The PDK used here is IHP SG13G2 with a modified .lib file: the timing, capacitance and power values were changed, while the .lef, .gds and wire RC files are unchanged. All results below are for the modified .lib, and differ from what the original PDK gives.

## src/rtl/rom_reader_if.sv

```systemverilog
// rom_reader_if: request, ROM and consumer signals of the burst ROM reader.
//   start/base_addr/length    burst request from the requester
//   rom_address/rom_en        read port towards a synchronous ROM
//   rom_data                  ROM output, valid one clock after the address
//   data_out/data_valid/data_ready  word handoff to the consumer
//   busy/done                 burst status
// modport slave is the reader itself; modport master is its environment.
interface rom_reader_if #(
   parameter int unsigned ADDR_W = 8,
   parameter int unsigned DATA_W = 32
);
   logic              start;
   logic [ADDR_W-1:0] base_addr;
   logic [ADDR_W:0]   length;
   logic [ADDR_W-1:0] rom_address;
   logic              rom_en;
   logic [DATA_W-1:0] rom_data;
   logic [DATA_W-1:0] data_out;
   logic              data_valid;
   logic              data_ready;
   logic              busy;
   logic              done;

   modport slave (
      input  start, base_addr, length, rom_data, data_ready,
      output rom_address, rom_en, data_out, data_valid, busy, done
   );

   modport master (
      output start, base_addr, length, rom_data, data_ready,
      input  rom_address, rom_en, data_out, data_valid, busy, done
   );
endinterface

```

## src/rtl/rom_reader.sv

```systemverilog
// rom_reader: reads a burst of consecutive words from a synchronous ROM and
// hands them one at a time to a valid/ready consumer.
//   clock    rising-edge system clock
//   reset_n  asynchronous active-low reset
//   bus      rom_reader_if.slave (request, ROM read port, consumer port, status)
// One word takes FETCH -> CAPTURE -> OUTPUT, so three cycles per word when the
// consumer never stalls. Addresses wrap modulo 2^ADDR_W.
module rom_reader #(
   parameter int unsigned ADDR_W = 8,
   parameter int unsigned DATA_W = 32
) (
   input logic        clock,
   input logic        reset_n,
   rom_reader_if.slave bus
);

   localparam logic [2:0] IDLE    = 3'd0;
   localparam logic [2:0] FETCH   = 3'd1;
   localparam logic [2:0] CAPTURE = 3'd2;
   localparam logic [2:0] OUTPUT  = 3'd3;
   localparam logic [2:0] DONE    = 3'd4;

   logic [2:0]        state_q, state_d;
   logic [ADDR_W-1:0] addr_q, addr_d;
   logic [ADDR_W:0]   count_q, count_d;
   logic [ADDR_W-1:0] rom_address_q, rom_address_d;
   logic              rom_en_q, rom_en_d;
   logic [DATA_W-1:0] data_out_q, data_out_d;
   logic              data_valid_q, data_valid_d;

   always_comb begin
      state_d       = state_q;
      addr_d        = addr_q;
      count_d       = count_q;
      rom_address_d = rom_address_q;
      rom_en_d      = 1'b0;
      data_out_d    = data_out_q;
      data_valid_d  = data_valid_q;
      case (state_q)
         IDLE: begin
            if (bus.start) begin
               if (bus.length != '0) begin
                  addr_d        = bus.base_addr;
                  count_d       = bus.length;
                  // Address and enable are registered, so they are loaded on
                  // the edge that enters FETCH.
                  rom_address_d = bus.base_addr;
                  rom_en_d      = 1'b1;
                  state_d       = FETCH;
               end else begin
                  state_d = DONE;
               end
            end
         end
         FETCH: begin
            state_d = CAPTURE;
         end
         CAPTURE: begin
            data_out_d   = bus.rom_data;
            data_valid_d = 1'b1;
            state_d      = OUTPUT;
         end
         OUTPUT: begin
            // data_valid is always high here, so data_ready alone is the handshake.
            if (bus.data_ready) begin
               data_valid_d = 1'b0;
               count_d      = count_q - 1'b1;
               addr_d       = addr_q + 1'b1;
               if (count_q == (ADDR_W+1)'(1)) begin
                  state_d = DONE;
               end else begin
                  rom_address_d = addr_q + 1'b1;
                  rom_en_d      = 1'b1;
                  state_d       = FETCH;
               end
            end
         end
         DONE: begin
            state_d = IDLE;
         end
         default: begin
            state_d = IDLE;
         end
      endcase
   end

   always_ff @(posedge clock or negedge reset_n) begin
      if (!reset_n) begin
         state_q       <= IDLE;
         addr_q        <= '0;
         count_q       <= '0;
         rom_address_q <= '0;
         rom_en_q      <= 1'b0;
         data_out_q    <= '0;
         data_valid_q  <= 1'b0;
      end else begin
         state_q       <= state_d;
         addr_q        <= addr_d;
         count_q       <= count_d;
         rom_address_q <= rom_address_d;
         rom_en_q      <= rom_en_d;
         data_out_q    <= data_out_d;
         data_valid_q  <= data_valid_d;
      end
   end

   assign bus.rom_address = rom_address_q;
   assign bus.rom_en      = rom_en_q;
   assign bus.data_out    = data_out_q;
   assign bus.data_valid  = data_valid_q;
   assign bus.busy        = (state_q != IDLE);
   assign bus.done        = (state_q == DONE);

endmodule
```

## src/flat_wrapper.sv

```systemverilog
// flat-port wrapper written by rule: the top's interface ports become plain ports
module rom_reader_flat 
#(
   parameter int unsigned ADDR_W = 8,
   parameter int unsigned DATA_W = 32
)
  (clock, reset_n, bus_start, bus_base_addr, bus_length, bus_rom_data, bus_data_ready, bus_rom_address, bus_rom_en, bus_data_out, bus_data_valid, bus_busy, bus_done);
  rom_reader_if #(.ADDR_W(ADDR_W), .DATA_W(DATA_W)) bus_i ();
  input logic clock;
  input logic reset_n;
  input wire logic [$bits(bus_i.start)-1:0] bus_start;
  input wire logic [$bits(bus_i.base_addr)-1:0] bus_base_addr;
  input wire logic [$bits(bus_i.length)-1:0] bus_length;
  input wire logic [$bits(bus_i.rom_data)-1:0] bus_rom_data;
  input wire logic [$bits(bus_i.data_ready)-1:0] bus_data_ready;
  output wire logic [$bits(bus_i.rom_address)-1:0] bus_rom_address;
  output wire logic [$bits(bus_i.rom_en)-1:0] bus_rom_en;
  output wire logic [$bits(bus_i.data_out)-1:0] bus_data_out;
  output wire logic [$bits(bus_i.data_valid)-1:0] bus_data_valid;
  output wire logic [$bits(bus_i.busy)-1:0] bus_busy;
  output wire logic [$bits(bus_i.done)-1:0] bus_done;
  assign bus_i.start = bus_start;
  assign bus_i.base_addr = bus_base_addr;
  assign bus_i.length = bus_length;
  assign bus_i.rom_data = bus_rom_data;
  assign bus_i.data_ready = bus_data_ready;
  assign bus_rom_address = bus_i.rom_address;
  assign bus_rom_en = bus_i.rom_en;
  assign bus_data_out = bus_i.data_out;
  assign bus_data_valid = bus_i.data_valid;
  assign bus_busy = bus_i.busy;
  assign bus_done = bus_i.done;
  rom_reader #(.ADDR_W(ADDR_W), .DATA_W(DATA_W)) u_core (.clock(clock), .reset_n(reset_n), .bus(bus_i));
endmodule
```

## config.mk

```make
export PLATFORM = ihp-sg13g2
export DESIGN_NAME = rom_reader_flat
export DESIGN_NICKNAME = d
export VERILOG_FILES = /design/src/rtl/rom_reader_if.sv /design/src/rtl/rom_reader.sv /design/src/flat_wrapper.sv
export SDC_FILE = /design/constraint.sdc
export NUM_CORES = 1
export LEC_CHECK = 0
export BUFFER_PORTS_ARGS = -buffer_cell sg13g2_buf_2
export CAP_MARGIN = 20
export CORE_UTILIZATION = 50
export CTS_BUF_LIST = sg13g2_buf_16
export CTS_CLUSTER_DIAMETER = 60
export DETAILED_ROUTE_END_ITERATION = 7
export HOLD_SLACK_MARGIN = 0.1
export LIB_FILES = /design/modified/sg13g2_stdcell_typ_1p20V_25C.lib
export PLACE_DENSITY = 0.83
export SETUP_SLACK_MARGIN = 0.02
export SYNTH_ARGS = -nofsm -noshare
export SYNTH_HDL_FRONTEND = slang
export SYNTH_SLANG_ARGS = --single-unit
export TNS_END_PERCENT = 30
```

## constraint.sdc

```tcl
create_clock -name clock -period 1.95 [get_ports clock]
set_input_delay 0.0975 -clock clock [delete_from_list [all_inputs] [get_ports clock]]
set_output_delay 0.0975 -clock clock [all_outputs]
set_load 0.05 [all_outputs]
```

## ihp-sg13g2_excerpts/config.mk

```make
# From ihp-sg13g2/config.mk (excerpt)
# A value set with ?= is a default, which the design's own settings replace.
export DONT_USE_CELLS += \
sg13g2_lgcp_1 \
sg13g2_sighold \
sg13g2_slgcp_1 \
sg13g2_dfrbp_2
export MIN_ROUTING_LAYER    ?= Metal2
export MAX_ROUTING_LAYER    ?= Metal5
```

## ihp-sg13g2_excerpts/tech.lef

```lef
# From ihp-sg13g2/lef/sg13g2_tech.lef (excerpt)
LAYER Metal2
  TYPE ROUTING ;
  DIRECTION VERTICAL ;
  PITCH 0.48 ;
  WIDTH 0.20 ;
END Metal2
LAYER Metal3
  TYPE ROUTING ;
  DIRECTION HORIZONTAL ;
  PITCH 0.42 ;
  WIDTH 0.20 ;
END Metal3
LAYER Metal4
  TYPE ROUTING ;
  DIRECTION VERTICAL ;
  PITCH 0.48 ;
  WIDTH 0.20 ;
END Metal4
LAYER Metal5
  TYPE ROUTING ;
  DIRECTION HORIZONTAL ;
  PITCH 0.42 ;
  WIDTH 0.20 ;
END Metal5
# From ihp-sg13g2/lef/sg13g2_stdcell.lef (excerpt)
SITE CoreSite
  CLASS CORE ;
  SIZE 0.48 BY 3.78 ;
END CoreSite
```

## ihp-sg13g2_excerpts/setRC.tcl

```tcl
# From ihp-sg13g2/setRC.tcl (excerpt)
# kohm/um and pF/um, for estimates until the routed wires are extracted.
set_layer_rc -layer Metal2 -resistance 2.53519E-03 -capacitance 1.69121E-04
set_layer_rc -layer Metal3 -resistance 1.54329E-03 -capacitance 1.82832E-04
set_layer_rc -layer Metal4 -resistance 6.31424E-04 -capacitance 1.66454E-04
set_layer_rc -layer Metal5 -resistance 6.84051E-04 -capacitance 8.57431E-05
set_wire_rc -signal -resistance 2.07259E-03 -capacitance 1.73072E-04
set_wire_rc -clock -resistance 2.48603E-03 -capacitance 1.44812E-04
```

## ihp-sg13g2_excerpts/modified/cells.lib

```liberty
/* modified .lib (not the original values) */
/* Excerpt of the modified library that the flow read. It holds, for a selection of cell families,
   the type with the most total area after synthesis (run 1). Some cells of the worst setup path
   after layout (run 1) are included. Some of that path's arcs have their delay table, with only the
   index points near the path's slews and loads. Where several tables fit an arc's edges, the
   slowest sets its delay; tables that set no delay on this path are left out. Further tables are
   examples, with their first few index points only. Everything else is left out. */
/* /design/modified/sg13g2_stdcell_typ_1p20V_25C.lib (modified) */
library (sg13g2_stdcell_typ_1p20V_25C) {
  delay_model : table_lookup;
  capacitive_load_unit (1,pf);
  leakage_power_unit : "1pW";
  time_unit : "1ns";
  voltage_unit : "1V";
  nom_voltage : 1.2;
  power_lut_template (POWER_7x7ds1) {
    variable_1 : input_transition_time;
    variable_2 : total_output_net_capacitance;
  }
  lu_table_template (TIMING_DELAY_7x7ds1) {
    variable_1 : input_net_transition;
    variable_2 : total_output_net_capacitance;
  }
  power_lut_template (passive_POWER_7x1ds1) {
    variable_1 : input_transition_time;
  }
  cell (sg13g2_a22oi_1) {
    area : 10.8486;
    cell_leakage_power : 222.184;
    pin (Y) {
      direction : "output";
      function : "!((A1*A2)+(B1*B2))";
      timing () {
        related_pin : "A1";
        timing_sense : negative_unate;
        timing_type : combinational;
        cell_rise (TIMING_DELAY_7x7ds1) {
          index_1 ("0.0186, 0.0966, 0.174");
          index_2 ("0.001, 0.0234");
          values ( \
            "0.05029, 0.172562", \
            "0.076286, 0.203536", \
            "0.091745, 0.229318" \
          );
        }
      }
    }
    pin (A1) {
      direction : "input";
      capacitance : 0.00344501;
    }
    pin (A2) {
      direction : "input";
      capacitance : 0.00343622;
    }
    pin (B1) {
      direction : "input";
      capacitance : 0.00337204;
    }
    pin (B2) {
      direction : "input";
      capacitance : 0.00334708;
    }
  }
  cell (sg13g2_and2_1) {
    area : 9.072;
    cell_leakage_power : 180.269;
    pin (X) {
      direction : "output";
      function : "(A*B)";
    }
    pin (A) {
      direction : "input";
      capacitance : 0.00200862;
    }
    pin (B) {
      direction : "input";
      capacitance : 0.00200353;
    }
  }
  cell (sg13g2_and3_2) {
    area : 12.7008;
    pin (X) {
      direction : "output";
      function : "(A*B*C)";
      timing () {
        related_pin : "B";
        timing_sense : positive_unate;
        timing_type : combinational;
        cell_fall (TIMING_DELAY_7x7ds1) {
          index_1 ("0.0966, 0.174, 0.3294");
          index_2 ("0.001, 0.0468");
          values ( \
            "0.166866, 0.261294", \
            "0.20724, 0.304591", \
            "0.267463, 0.370919" \
          );
        }
      }
    }
    pin (A) {
      direction : "input";
      capacitance : 0.00201802;
    }
    pin (B) {
      direction : "input";
      capacitance : 0.00199393;
    }
    pin (C) {
      direction : "input";
      capacitance : 0.00199699;
    }
  }
  cell (sg13g2_buf_2) {
    area : 9.072;
    cell_leakage_power : 208.777;
    pin (X) {
      direction : "output";
      function : "A";
    }
    pin (A) {
      direction : "input";
      capacitance : 0.0028288;
    }
  }
  cell (sg13g2_dfrbpq_1) {
    area : 48.9888;
    cell_leakage_power : 612.619;
    pin (Q) {
      direction : "output";
      function : "IQ";
      timing () {
        related_pin : "CLK";
        timing_sense : non_unate;
        timing_type : rising_edge;
        cell_rise (TIMING_DELAY_7x7ds1) {
          index_1 ("0.0186, 0.0966");
          index_2 ("0.001, 0.0234");
          values ( \
            "0.204769, 0.290238", \
            "0.253987, 0.34021" \
          );
        }
      }
    }
    pin (CLK) {
      direction : "input";
      capacitance : 0.00288047;
      internal_power () {
        rise_power (passive_POWER_7x1ds1) {
          index_1 ("0.0186, 0.0966");
          values ( \
            "0.0152446, 0.0147115" \
          );
        }
      }
    }
    pin (D) {
      direction : "input";
      capacitance : 0.0014764;
    }
    pin (RESET_B) {
      direction : "input";
      capacitance : 0.00529013;
    }
    ff (IQ,IQN) {
      clear : "RESET_B'";
      clocked_on : "CLK";
      next_state : "D";
    }
  }
  cell (sg13g2_dlygate4sd3_1) {
    area : 16.3296;
    pin (X) {
      direction : "output";
      function : "A";
      timing () {
        related_pin : "A";
        timing_sense : positive_unate;
        timing_type : combinational;
        cell_fall (TIMING_DELAY_7x7ds1) {
          index_1 ("0.0186, 0.0966");
          index_2 ("0.001, 0.0234");
          values ( \
            "0.556342, 0.677431", \
            "0.623216, 0.744268" \
          );
        }
      }
    }
    pin (A) {
      direction : "input";
      capacitance : 0.00162189;
    }
  }
  cell (sg13g2_inv_1) {
    area : 5.4432;
    cell_leakage_power : 76.8639;
    pin (Y) {
      direction : "output";
      function : "!(A)";
      timing () {
        related_pin : "A";
        timing_sense : negative_unate;
        timing_type : combinational;
        cell_rise (TIMING_DELAY_7x7ds1) {
          index_1 ("0.0186, 0.0966, 0.174");
          index_2 ("0.001, 0.0234, 0.039");
          values ( \
            "0.0324922, 0.134137, 0.202456", \
            "0.0629368, 0.201259, 0.2723", \
            "0.0781457, 0.254427, 0.333754" \
          );
        }
      }
    }
    pin (A) {
      direction : "input";
      capacitance : 0.00326889;
    }
  }
  cell (sg13g2_mux2_1) {
    area : 18.144;
    cell_leakage_power : 305.46;
    pin (X) {
      direction : "output";
      function : "(!S*A0)+(S*A1)";
      timing () {
        related_pin : "S";
        timing_sense : negative_unate;
        timing_type : combinational;
        when : "(A0 * !A1)";
        cell_fall (TIMING_DELAY_7x7ds1) {
          index_1 ("0.0966, 0.174");
          index_2 ("0.001, 0.0234");
          values ( \
            "0.147913, 0.204677", \
            "0.166209, 0.222872" \
          );
        }
      }
      internal_power () {
        related_pin : "S";
        rise_power (POWER_7x7ds1) {
          index_1 ("0.0186, 0.0966, 0.174");
          index_2 ("0.001, 0.0234, 0.039");
          values ( \
            "0.0103475, 0.0107814, 0.0108128", \
            "0.0102434, 0.0106553, 0.0107218", \
            "0.0102078, 0.010539, 0.0106092" \
          );
        }
      }
    }
    pin (A0) {
      direction : "input";
      capacitance : 0.00333666;
    }
    pin (A1) {
      direction : "input";
      capacitance : 0.00346153;
    }
    pin (S) {
      direction : "input";
      capacitance : 0.00606037;
    }
  }
  cell (sg13g2_nand2_1) {
    area : 7.2576;
    cell_leakage_power : 102.369;
    pin (Y) {
      direction : "output";
      function : "!(A*B)";
    }
    pin (A) {
      direction : "input";
      capacitance : 0.00277049;
    }
    pin (B) {
      direction : "input";
      capacitance : 0.002859;
    }
  }
  cell (sg13g2_nand4_1) {
    area : 10.8864;
    pin (Y) {
      direction : "output";
      function : "!(A*B*C*D)";
      timing () {
        related_pin : "D";
        timing_sense : negative_unate;
        timing_type : combinational;
        cell_fall (TIMING_DELAY_7x7ds1) {
          index_1 ("0.0186, 0.0966, 0.174");
          index_2 ("0.001, 0.0234, 0.039");
          values ( \
            "0.0879337, 0.276543, 0.406445", \
            "0.115322, 0.307384, 0.437669", \
            "0.13409, 0.332242, 0.463097" \
          );
        }
      }
    }
    pin (A) {
      direction : "input";
      capacitance : 0.00275619;
    }
    pin (B) {
      direction : "input";
      capacitance : 0.00288993;
    }
    pin (C) {
      direction : "input";
      capacitance : 0.00290791;
    }
    pin (D) {
      direction : "input";
      capacitance : 0.00287937;
    }
  }
  cell (sg13g2_nor2_1) {
    area : 7.2576;
    cell_leakage_power : 131.019;
    pin (Y) {
      direction : "output";
      function : "!(A+B)";
    }
    pin (A) {
      direction : "input";
      capacitance : 0.00325353;
    }
    pin (B) {
      direction : "input";
      capacitance : 0.00312339;
    }
  }
  cell (sg13g2_nor4_1) {
    area : 10.8864;
    pin (Y) {
      direction : "output";
      function : "!(A+B+C+D)";
      timing () {
        related_pin : "C";
        timing_sense : negative_unate;
        timing_type : combinational;
        cell_rise (TIMING_DELAY_7x7ds1) {
          index_1 ("0.0186, 0.0966");
          index_2 ("0.001, 0.0234");
          values ( \
            "0.101537, 0.37913", \
            "0.126429, 0.406002" \
          );
        }
      }
    }
    pin (A) {
      direction : "input";
      capacitance : 0.00319582;
    }
    pin (B) {
      direction : "input";
      capacitance : 0.00321321;
    }
    pin (C) {
      direction : "input";
      capacitance : 0.00318039;
    }
    pin (D) {
      direction : "input";
      capacitance : 0.00303087;
    }
  }
  cell (sg13g2_o21ai_1) {
    area : 9.072;
    cell_leakage_power : 222.886;
    pin (Y) {
      direction : "output";
      function : "!((A1+A2)*B1)";
      timing () {
        related_pin : "A1";
        timing_sense : negative_unate;
        timing_type : combinational;
        cell_rise (TIMING_DELAY_7x7ds1) {
          index_1 ("0.0186, 0.0966, 0.174");
          index_2 ("0.001, 0.0234, 0.039");
          values ( \
            "0.0648363, 0.216918, 0.321054", \
            "0.0924879, 0.248351, 0.352762", \
            "0.110467, 0.275252, 0.380045" \
          );
        }
      }
      internal_power () {
        related_pin : "B1";
        rise_power (POWER_7x7ds1) {
          index_1 ("0.0186, 0.0966, 0.174");
          index_2 ("0.001, 0.0234, 0.039");
          values ( \
            "0.001519, 0.00197964, 0.0019728", \
            "0.00138144, 0.00176794, 0.00180289", \
            "0.00151444, 0.00163819, 0.00176049" \
          );
        }
      }
    }
    pin (A1) {
      direction : "input";
      capacitance : 0.00397843;
    }
    pin (A2) {
      direction : "input";
      capacitance : 0.00394191;
    }
    pin (B1) {
      direction : "input";
      capacitance : 0.00378736;
    }
  }
  cell (sg13g2_or2_1) {
    area : 9.072;
    cell_leakage_power : 245.875;
    pin (X) {
      direction : "output";
      function : "(A+B)";
      timing () {
        related_pin : "A";
        timing_sense : positive_unate;
        timing_type : combinational;
        cell_rise (TIMING_DELAY_7x7ds1) {
          index_1 ("0.0186, 0.0966");
          index_2 ("0.001, 0.0234, 0.039");
          values ( \
            "0.0496027, 0.10766, 0.145881", \
            "0.0823068, 0.140825, 0.179092" \
          );
        }
      }
    }
    pin (A) {
      direction : "input";
      capacitance : 0.00214781;
    }
    pin (B) {
      direction : "input";
      capacitance : 0.00199849;
    }
  }
  cell (sg13g2_xor2_1) {
    area : 14.5152;
    cell_leakage_power : 232.869;
    pin (X) {
      direction : "output";
      function : "(A^B)";
      timing () {
        related_pin : "A";
        timing_sense : non_unate;
        timing_type : combinational;
        cell_rise (TIMING_DELAY_7x7ds1) {
          index_1 ("0.0186, 0.0966");
          index_2 ("0.001, 0.0234");
          values ( \
            "0.0510918, 0.16588", \
            "0.0759855, 0.194677" \
          );
        }
      }
    }
    pin (A) {
      direction : "input";
      capacitance : 0.00511329;
    }
    pin (B) {
      direction : "input";
      capacitance : 0.00457069;
    }
  }
}
```

Results with the modified .lib:
**Cells and area after synthesis (run 1), for the excerpt's cell types**

Cells by type:

| cell | count | area (um^2) |
|---|---|---|
| dfrbpq_1 | 62 | 3037.3 |
| mux2_1 | 45 | 816.5 |
| o21ai_1 | 30 | 272.2 |
| a22oi_1 | 9 | 97.6 |
| nand2_1 | 11 | 79.8 |
| and2_1 | 8 | 72.6 |
| buf_2 | 8 | 72.6 |
| xor2_1 | 5 | 72.6 |
| nor2_1 | 9 | 65.3 |
| nand4_1 | 5 | 54.4 |
| inv_1 | 9 | 49.0 |
| nor4_1 | 3 | 32.7 |
| or2_1 | 1 | 9.1 |
| types not in the excerpt (15) | 41 | 462.7 |
| all cells | 246 | 5194.3 |

**Worst setup path after layout (run 1), arc by arc**

With extracted wires. A load is pins plus wire; the timer also models wire resistance, so a delay can differ from the table's value at that load.

- Kind: input to register
- Arrival at the input port: 0.0975 ns

Arc by arc:

| cell | timing arc | transitions | wire delay to the input (ns) | input transition (ns) | fanout | load capacitance (pF) | arc delay (ns) |
|---|---|---|---|---|---|---|---|
| dlygate4sd3_1 | A->X | fall->fall | 0.0000 | 0.0001 | 1 | 0.0050 | 0.5622 |
| buf_2 | A->X | fall->fall | 0.0000 | 0.0658 | 3 | 0.0213 | 0.1711 |
| nor4_1 | C->Y | fall->rise | 0.0005 | 0.0702 | 1 | 0.0060 | 0.1808 |
| nand4_1 | D->Y | rise->fall | 0.0001 | 0.1682 | 3 | 0.0111 | 0.2220 |
| and3_2 | B->X | fall->fall | 0.0000 | 0.1722 | 6 | 0.0392 | 0.2869 |
| nand2_2 | A->Y | fall->rise | 0.0008 | 0.1107 | 3 | 0.0239 | 0.0930 |
| buf_4 | A->X | rise->rise | 0.0003 | 0.0991 | 7 | 0.0541 | 0.2439 |
| mux2_1 | S->X | rise->fall | 0.0008 | 0.1086 | 1 | 0.0068 | 0.1654 |

- Arrival: 2.0254 ns
- Data required time: 2.1585 ns
- Slack: 0.1332 ns

Results with the modified .lib:
==> results of run 1 <==
registers in the layout, indices dropped and copies added (netlist names):
name / cells
u_core.bus.data_out: 32
u_core.count_q: 9
u_core.addr_q: 8
u_core.bus.rom_address: 8
u_core.state_q: 3
u_core.bus.data_valid: 1
u_core.bus.rom_en: 1
placed cells by master (no fill, tap or decap), types with 8 or more instances in the layout:
cell | Yosys | routed
a21oi_1 | 9 | 9
a22oi_1 | 9 | 9
and2_1 | 8 | 8
buf_1 | 3 | 23
buf_16 | 0 | 17
buf_2 | 8 | 102
dfrbpq_1 | 62 | 62
dlygate4sd3_1 | 0 | 51
inv_1 | 9 | 11
mux2_1 | 45 | 45
nand2_1 | 11 | 11
nand3_1 | 8 | 8
nor2_1 | 9 | 9
o21ai_1 | 30 | 30
report_power, final:
group          switching (W)  internal (W)
clock network       0.000485       0.00150
logic                0.00155       0.00115
registers           0.000294       0.00357
repair_timing:
action                     4_1_cts  5_1_grt
hold endpoints to repair        58        0
setup endpoints to repair        0       17
hold buffers                    51        0
resized for setup                0        3
per-stage QoR:
stage | hold slack [ns] | cell area, um^2 | utilization (%) | total power [W] | setup WS (ns)
2_1_floorplan | 0.225 | 5190 | - | 0.00573 | 0.500
3_3_place_gp | 0.324 | 6170 | 62.0 | 0.00636 | 0.342
3_5_place_dp | 0.326 | 6170 | 62.0 | 0.00644 | 0.254
4_1_cts | 0.115 | 7790 | 78.2 | 0.00849 | 0.0668
5_1_grt | 0.154 | 7800 | 78.4 | 0.00885 | 0.0493
6_report | 0.140 | 7800 | 78.4 | 0.00856 | 0.133
layer usage:
| layer | GRT usage (%) | share of wire (%) |
|---|---|---|
| Metal2 | 27.3 | 58 |
| Metal3 | 12.6 | 39 |
| Metal4 | 0.122 | 3.3 |
| Metal5 | 0 | 0.14 |
kinds of logic (layout without fill, tap and decap cells):
family	after synthesis	in the layout	share of synthesized area, %
xor+xnor	7	7	1.96
buf+inv	24	208	4.40
flops	62	62	58.5
compound gates	50	50	9.18
mux	46	46	16.1
simple gates	57	57	9.89
path summary, 6_finish.rpt:
path	startpoint	to	slack (ns)	cells past startpoint
setup / recovery	bus_length[7]	u_core.bus.rom_address[6]	0.13	8
hold / removal	reset_n	u_core.state_q[1]	0.14	1
setup reg to reg	u_core.count_q[4]	u_core.bus.rom_address[6]	0.19	6
hold reg to reg	u_core.state_q[2]	u_core.state_q[0]	0.36	1
max in group asynchronous	reset_n	u_core.bus.data_out[26]	1.14	3
min in group clock	bus_length[2]	u_core.state_q[2]	0.18	5
layout make-up:
class	instances	area share, %
Clock inverter	2	0.140
Multi-Input combinational cell	160	24.9
Sequential cell	62	38.9
Clock buffer	17	9.89
Timing Repair Buffer	180	25.5
Inverter	9	0.628
==> results_dict.tcl, run 1 <==
set metrics [dict create \
    setup_viol 0 \
    dp.cells 360 \
    tap_cells 0 \
    finalCritPeriodShare_pct 93.2 \
    grt_pass1_wl_mm 19.9 \
    wire_per_inst_um 29.4 \
    stdcell_count 430 \
    slowest_delay_ns 0.56 \
    violations "max-fanout violations" \
    h-tree-depth 4 \
    cpMaxStageDelayCell "dlygate4sd3_1" \
    multiInputGateArea_um2 1940 \
    synth.net_count 299 \
    clk_latency_ns 0.36 \
    power.density_nw_per_um2 1100 \
    hpwl_mm 8.35 \
    ys_seq_elements 62 \
    grtUsageTotal_pct 9.53 \
    cp_top_family "buffers and inverters" \
    hold_path.class "input pin to async pin" \
    tightest_slew_ns 0.491 \
    rsz0062_at_grt "no" \
    status "finished, violations left" \
    synthCells 246 \
    path_buf_inv 3 \
    cts.clk_slew.worst_paths_ns 0.04 \
    max_clock_freq_mhz 550 \
    num_vias 2600 \
    drc 0 \
    cts_setup_buffers 0 \
    grt_max_degree 17 \
    syn_area_um2 5190 \
    synth.most_common_cell "dfrbpq_1" \
    synth_top_cell_by_area "dfrbpq_1" \
    synth_ff_type "dfrbpq_1" \
    fillers 359 \
    fin_tns_setup_ns 0 \
    end_kind "register" \
    drive_above_1_share_pct 29.5 \
    synth_top_area_share_pct 58.5 \
    arrival_ns 2.03 \
    drv_fanout 1 \
    core-area_um2 9950 \
    critPathLaunchType "input pin" \
    synth_area_leaders "dfrbpq_1 58%, mux2_1 16%, o21ai_1 5.2%" \
    cts_tree "built" \
    die-area_um2 18700 \
    numClockSinks 62 \
    drt_iter0_markers 224 \
    numCtsBuffers 17 \
    min_period_ns 1.82 \
    io_pins 97 \
    place.gp.congestion 0.525 \
    port_buffers 96 \
    finalClockSkew_ns 0.00864 \
    regArea_um2 3040 \
    vdd_ir_drop_max_mv 9.89 \
    cts.path.max_buffers 2 \
    metal3_length_mm 4.94 \
    cts-root-buf "buf_16" \
    path_cells "dlygate4sd3_1 -> buf_2 -> nor4_1 -> nand4_1 -> and3_2 -> nand2_2 -> buf_4 -> mux2_1" \
    nNetsFinal 483 \
    wl_mm 12.7 \
    diodes 0 \
    synth_cell_type_count 28 \
    worstPathMaxFanout 7 \
    row_count 26 \
    drt-metal2-wl_mm 7.28 \
    grt_overflow 0 \
    ys_seq_area_share_pct 58.5 \
    initial_core_util_pct 52.2 \
    grt_pass1_vias 2734 \
    grt_antenna_before_repair 0 \
    area_growth_pct 50.2 \
    wl_metal4_um 412 \
    synthTopCellsByCount "62 x dfrbpq_1, 45 x mux2_1, 30 x o21ai_1" \
    ys.warnings.count 1 \
    die_h_um 137 \
    p_leak_nw 281 \
    die-width_um 137 \
    max_slew_margin_pct 80.4 \
    drv_cap 0 \
    ant_nets 0 \
    final-max-slew-violation-count 0 \
    path_class "input pin to register" \
    final-hold-violation-count 0 \
    dr.pass1.iters 4 \
    synth_area_per_cell_um2 21.1 \
    viasPerCell 6.05 \
    cp.required_ns 2.16 \
]
No activity file was read; power rests on OpenSTA's default activity.
==> run 2, diff against run 1 <==
- CORE_UTILIZATION: 50 -> 47
- PLACE_DENSITY: 0.83 -> 0.82
- clock period: 1.95 -> 1.65 ns (I/O delays scaled with it)
Results with the modified .lib:
==> run 2 against run 1 <==
Effect of this change:
- the flow still finishes with violations (max-fanout violations)
- clock-buffer cell count unchanged
- final cell count increased by 1.4%
- clock skew is 0.0045 ns lower
- via count down 5.7%
- power grew 18%
- hold slack worse by 0.038 ns
- global-route usage is 1.4 points lower
- routed wire length down 11%
- sequential share of layout area down 0.54 points
- design area increased by 1.4%
==> results_dict.tcl, run 2 (synthesis gave the netlist of run 1 again) <==
set metrics [dict create \
    cts_tree "built" \
    io_pins 97 \
    hpwl_mm 8.19 \
    drv_fanout 1 \
    drt_iter0_markers 150 \
    tap_cells 0 \
    path_class "input pin to register" \
    num_vias 2452 \
    rsz0062_at_grt "no" \
    diodes 0 \
    tightest_slew_ns 0.364 \
    grt_pass1_wl_mm 17.6 \
    drive_above_1_share_pct 31.2 \
    wl_mm 11.3 \
    violations "max-fanout violations" \
    design_area_um2 7910 \
    core-area_um2 10700 \
    dr.pass1.iters 4 \
    vdd_ir_drop_max_mv 12.6 \
    numCtsBuffers 17 \
    drv_cap 0 \
    initial_core_util_pct 48.6 \
    max_slew_margin_pct 85.5 \
    wl_metal4_um 245 \
    grt_max_degree 17 \
    final_cell_mix "107 x buf_2, 62 x dfrbpq_1, 51 x dlygate4sd3_1, 45 x mux2_1, 30 x o21ai_1" \
    clk_latency_ns 0.36 \
    drt-metal2-wl_mm 6.48 \
    row_count 27 \
    nNetsFinal 489 \
    die-width_um 140 \
    setup_viol 0 \
    drc 0 \
    h-tree-depth 4 \
    metal3_length_mm 4.56 \
    p_leak_nw 331 \
    cts.clk_slew.worst_paths_ns 0.04 \
    final_common_cell "buf_2" \
    cp.required_ns 1.84 \
    final-hold-violation-count 0 \
    place.gp.congestion 0.506 \
    max_clock_freq_mhz 640 \
    grt_antenna_before_repair 0 \
    area_growth_pct 52.3 \
    largest_register_ff_count 32 \
    grt_overflow 0 \
    ant_nets 0 \
    worstPathMaxFanout 7 \
    worst_hold_slack_ns 0.102 \
    arrival_ns 1.75 \
    critPathLaunchType "input pin" \
    dpl_cell_area_um2 6230 \
    die-area_um2 19600 \
    hold_path.class "input pin to async pin" \
    numClockSinks 62 \
    power.density_nw_per_um2 1280 \
    port_buffers 96 \
    status "finished, violations left" \
    final-max-slew-violation-count 0 \
    grtUsageTotal_pct 8.17 \
    finalCritPeriodShare_pct 94.7 \
    cts-root-buf "buf_16" \
    cts.path.max_buffers 2 \
    wire_per_inst_um 25.9 \
    min_period_ns 1.56 \
    end_kind "register" \
    viasPerCell 5.62 \
    die_h_um 140 \
    grt_pass1_vias 2573 \
    finalClockSkew_ns 0.00418 \
    highest_layer "Metal4" \
]
## run 2: cell types whose count changed in the layout (fill, tap and decap cells not counted)
cell     delta
nor4_1      +1
nor2b_2     +1
buf_1       -3
nor2b_1     -1
buf_8       +4
nor4_2      -1
buf_2       +5
## run 2: critical path, stage by stage
cell,delay [ns]
dlygate4sd3_1,0.54
buf_2,0.15
inv_1,0.08
o21ai_1,0.14
nand3_1,0.32
buf_8,0.26
o21ai_1,0.11
o21ai_1,0.06
## run 2: timing repair
item	in CTS	in global routing
hold endpoints to repair	59	0
endpoints found under the setup margin	5	26
pin swaps	0	2
hold buffers	51	0
gates resized for setup	1	8
setup buffers	0	3
## run 2: metrics by stage
| stage | cells | setup WS [ns] | util (%) | setup TNS [ns] | power (W) |
|---|---|---|---|---|---|
| 2_1_floorplan | 246 | 0.200 | - | 0 | 0.00677 |
| 3_3_place_gp | 363 | 0.120 | 58.4 | 0 | 0.00758 |
| 3_5_place_dp | 363 | -0.000622 | 58.4 | -0.000622 | 0.00764 |
| 4_1_cts | 433 | 0.0581 | 73.5 | 0 | 0.0101 |
| 5_1_grt | 436 | 0.0235 | 74.1 | 0 | 0.0105 |
| 6_report | 436 | 0.0875 | 74.1 | 0 | 0.0101 |
## run 2: final cells by class
class,count,area (um^2)
flip-flops and latches,62,3040
fillers,424,2770
inverters,9,49.0
multi-input cells,160,1930
repair buffers,186,2110
clock buffers,17,771
clock inverters,2,10.9
## run 2: final timing paths
path / start / to / slack [ns] / cells after the start
max: bus_start / u_core.count_q[3] / 0.09 / 8
min in group clock: bus_length[1] / u_core.state_q[2] / 0.12 / 5
min: reset_n / u_core.state_q[0] / 0.10 / 1
min reg2reg: u_core.bus.rom_address[7] / u_core.bus.rom_address[7] / 0.37 / 1
max in group asynchronous: reset_n / u_core.bus.data_out[8] / 0.84 / 3
max reg2reg: u_core.state_q[0] / u_core.bus.data_out[2] / 0.12 / 6
## run 2: where the power goes
part           switching, W  internal [W]
Combinational       0.00178       0.00147
Sequential         0.000320       0.00422
Clock              0.000558       0.00178
## run 2: metal layers
| layer | up-vias | GRT usage [%] |
|---|---|---|
| Metal2 | 1096 | 22.3 |
| Metal4 | 0 | 0 |
| Metal5 | - | 0 |
| Metal1 | 1303 | - |
| Metal3 | 53 | 11.7 |
==> run 3, diff against run 2 <==
- CORE_UTILIZATION: 47 -> 45
- PLACE_DENSITY: 0.82 -> 0.79
Results with the modified .lib:
==> run 3 against run 2 <==
Effect of this change:
- the run still ends with max-fanout violations unresolved
- critical path depth unchanged
- via count decreased by 0.20%
- final cell count decreased by 1.1%
- design area decreased by 0.73%
- clock power about the same
- clock-buffer cell count unchanged
- flip-flop and latch count unchanged
- combinational power decreased by 2%
- clock skew increased by 0.0028 ns
- fmax increased by 0.40%
- critical path type unchanged
- largest power group unchanged
==> results_dict.tcl, run 3 (synthesis gave the netlist of run 1 again) <==
set metrics [dict create \
    cp.required_ns 1.84 \
    cts.clk_slew.worst_paths_ns 0.04 \
    fin_ws_ns 0.0938 \
    drv_fanout 1 \
    port_buffers 96 \
    grt_pass1_wl_mm 17.9 \
    grtUsageTotal_pct 7.97 \
    final-hold-violation-count 0 \
    arrival_ns 1.75 \
    final_cell_mix "104 x buf_2, 61 x dfrbpq_1, 51 x dlygate4sd3_1, 45 x mux2_1, 30 x o21ai_1" \
    metal3_length_mm 4.45 \
    p_leak_nw 380 \
    power.density_nw_per_um2 1290 \
    viasPerCell 5.68 \
    drive_above_1_share_pct 30.9 \
    io_pins 97 \
    numCtsBuffers 17 \
    wire_per_inst_um 27.0 \
    critPathLaunchType "input pin" \
    final_core_util_pct 69.3 \
    max_clock_freq_mhz 643 \
    finalClockSkew_ns 0.00697 \
    drt-metal2-wl_mm 7.02 \
    cts-root-buf "buf_16" \
    grt_overflow 0 \
    worstPathMaxFanout 7 \
    fin_tns_setup_ns 0 \
    dr.pass1.iters 4 \
    finalCritPeriodShare_pct 94.3 \
    tightest_slew_ns 0.398 \
    cts_tree "built" \
    die_h_um 142 \
    final-max-slew-violation-count 0 \
    stdcell_count 431 \
    drt_iter0_markers 189 \
    tap_cells 0 \
    drc 0 \
    die-area_um2 20300 \
    largest_register_ff_count 32 \
    final_common_cell "buf_2" \
    dpl_worst_slack_ns 0.112 \
    drv_cap 0 \
    ant_nets 0 \
    grt_pass1_vias 2603 \
    initial_core_util_pct 45.9 \
    nNetsFinal 484 \
    h-tree-depth 4 \
    place.gp.congestion 0.494 \
    hpwl_mm 8.35 \
    dpl_cell_area_um2 6210 \
    numClockSinks 62 \
    rsz0062_at_grt "no" \
    hold_path.class "input pin to register" \
    design_area_um2 7850 \
    core-area_um2 11300 \
    violations "max-fanout violations" \
    max_slew_margin_pct 84.1 \
    diodes 0 \
    cts_setup_buffers 0 \
    area_growth_pct 51.2 \
    status "finished, violations left" \
    setup_viol 0 \
    grt_antenna_before_repair 0 \
    die-width_um 142 \
    end_kind "register" \
    vdd_ir_drop_max_mv 11.8 \
    wl_metal4_um 185 \
    num_vias 2447 \
    min_period_ns 1.56 \
    clk_latency_ns 0.36 \
    grt_max_degree 17 \
    path_class "input pin to register" \
    cts.path.max_buffers 2 \
    dp.cells 360 \
    row_count 28 \
    wl_mm 11.7 \
]
==> run 3: cell count changes in the layout (fill, tap and decap cells not counted), sizes merged <==
cell	change
dlygate4sd2	+1
buf	-6
==> run 3: critical path, cell delays in order <==
cell and delay, ns:
dlygate4sd3_1 0.54, buf_2 0.15, inv_2 0.07, o21ai_1 0.12
nand3_1 0.34, buf_8 0.28, o21ai_1 0.11, o21ai_1 0.07
==> run 3: final timing paths <==
check                                        startpoint                        end  slack [ns]  cells after the start
worst max-delay path                          bus_start          u_core.count_q[6]        0.09                      8
worst min-delay path                      bus_length[4]          u_core.state_q[2]        0.13                      5
worst max register to register        u_core.state_q[1]          u_core.count_q[6]        0.12                      6
worst min register to register  u_core.bus.data_out[17]    u_core.bus.data_out[17]        0.38                      1
max in group asynchronous                       reset_n     u_core.bus.data_out[6]        0.30                      4
min in group asynchronous                       reset_n  u_core.bus.rom_address[6]        0.70                      2
==> run 3: timing repair <==
item                                    4_1_cts  5_1_grt
resized for setup                             0        6
hold buffers                                 52        0
endpoints found under the hold margin        61        0
endpoints found under the setup margin        0       24
==> run 3: final cells by class <==
type                            count  area [um^2]
Timing Repair Buffer              181         2040
Fill cell                         502         3480
Clock inverter                      2         10.9
Inverter                            9         50.8
Multi-Input combinational cell    160         1940
Clock buffer                       17          771
Sequential cell                    62         3040
==> run 3: where the power goes <==
part | internal (W) | switching [W] | total, W
Sequential | 0.00422 | 0.000335 | 0.00456
Clock | 0.00178 | 0.000564 | 0.00234
Combinational | 0.00141 | 0.00179 | 0.00321
==> run 3: metal layers <==
layer | share of wire (%) | vias up | track usage [%]
Metal3 | 38 | 36 | 11.1
Metal1 | - | 1292 | -
Metal2 | 60 | 1119 | 22.1
Metal5 | 0 | - | 0
Metal4 | 1.6 | 0 | 0
==> run 3: through the flow <==
| step | hold slack [ns] | power [W] |
|---|---|---|
| final | 0.129 | 0.0101 |
| after global routing | 0.159 | 0.0105 |
| after global placement | 0.311 | 0.00758 |
| after detailed placement | 0.314 | 0.00766 |
| after CTS | 0.111 | 0.0101 |
| after floorplan | 0.210 | 0.00677 |
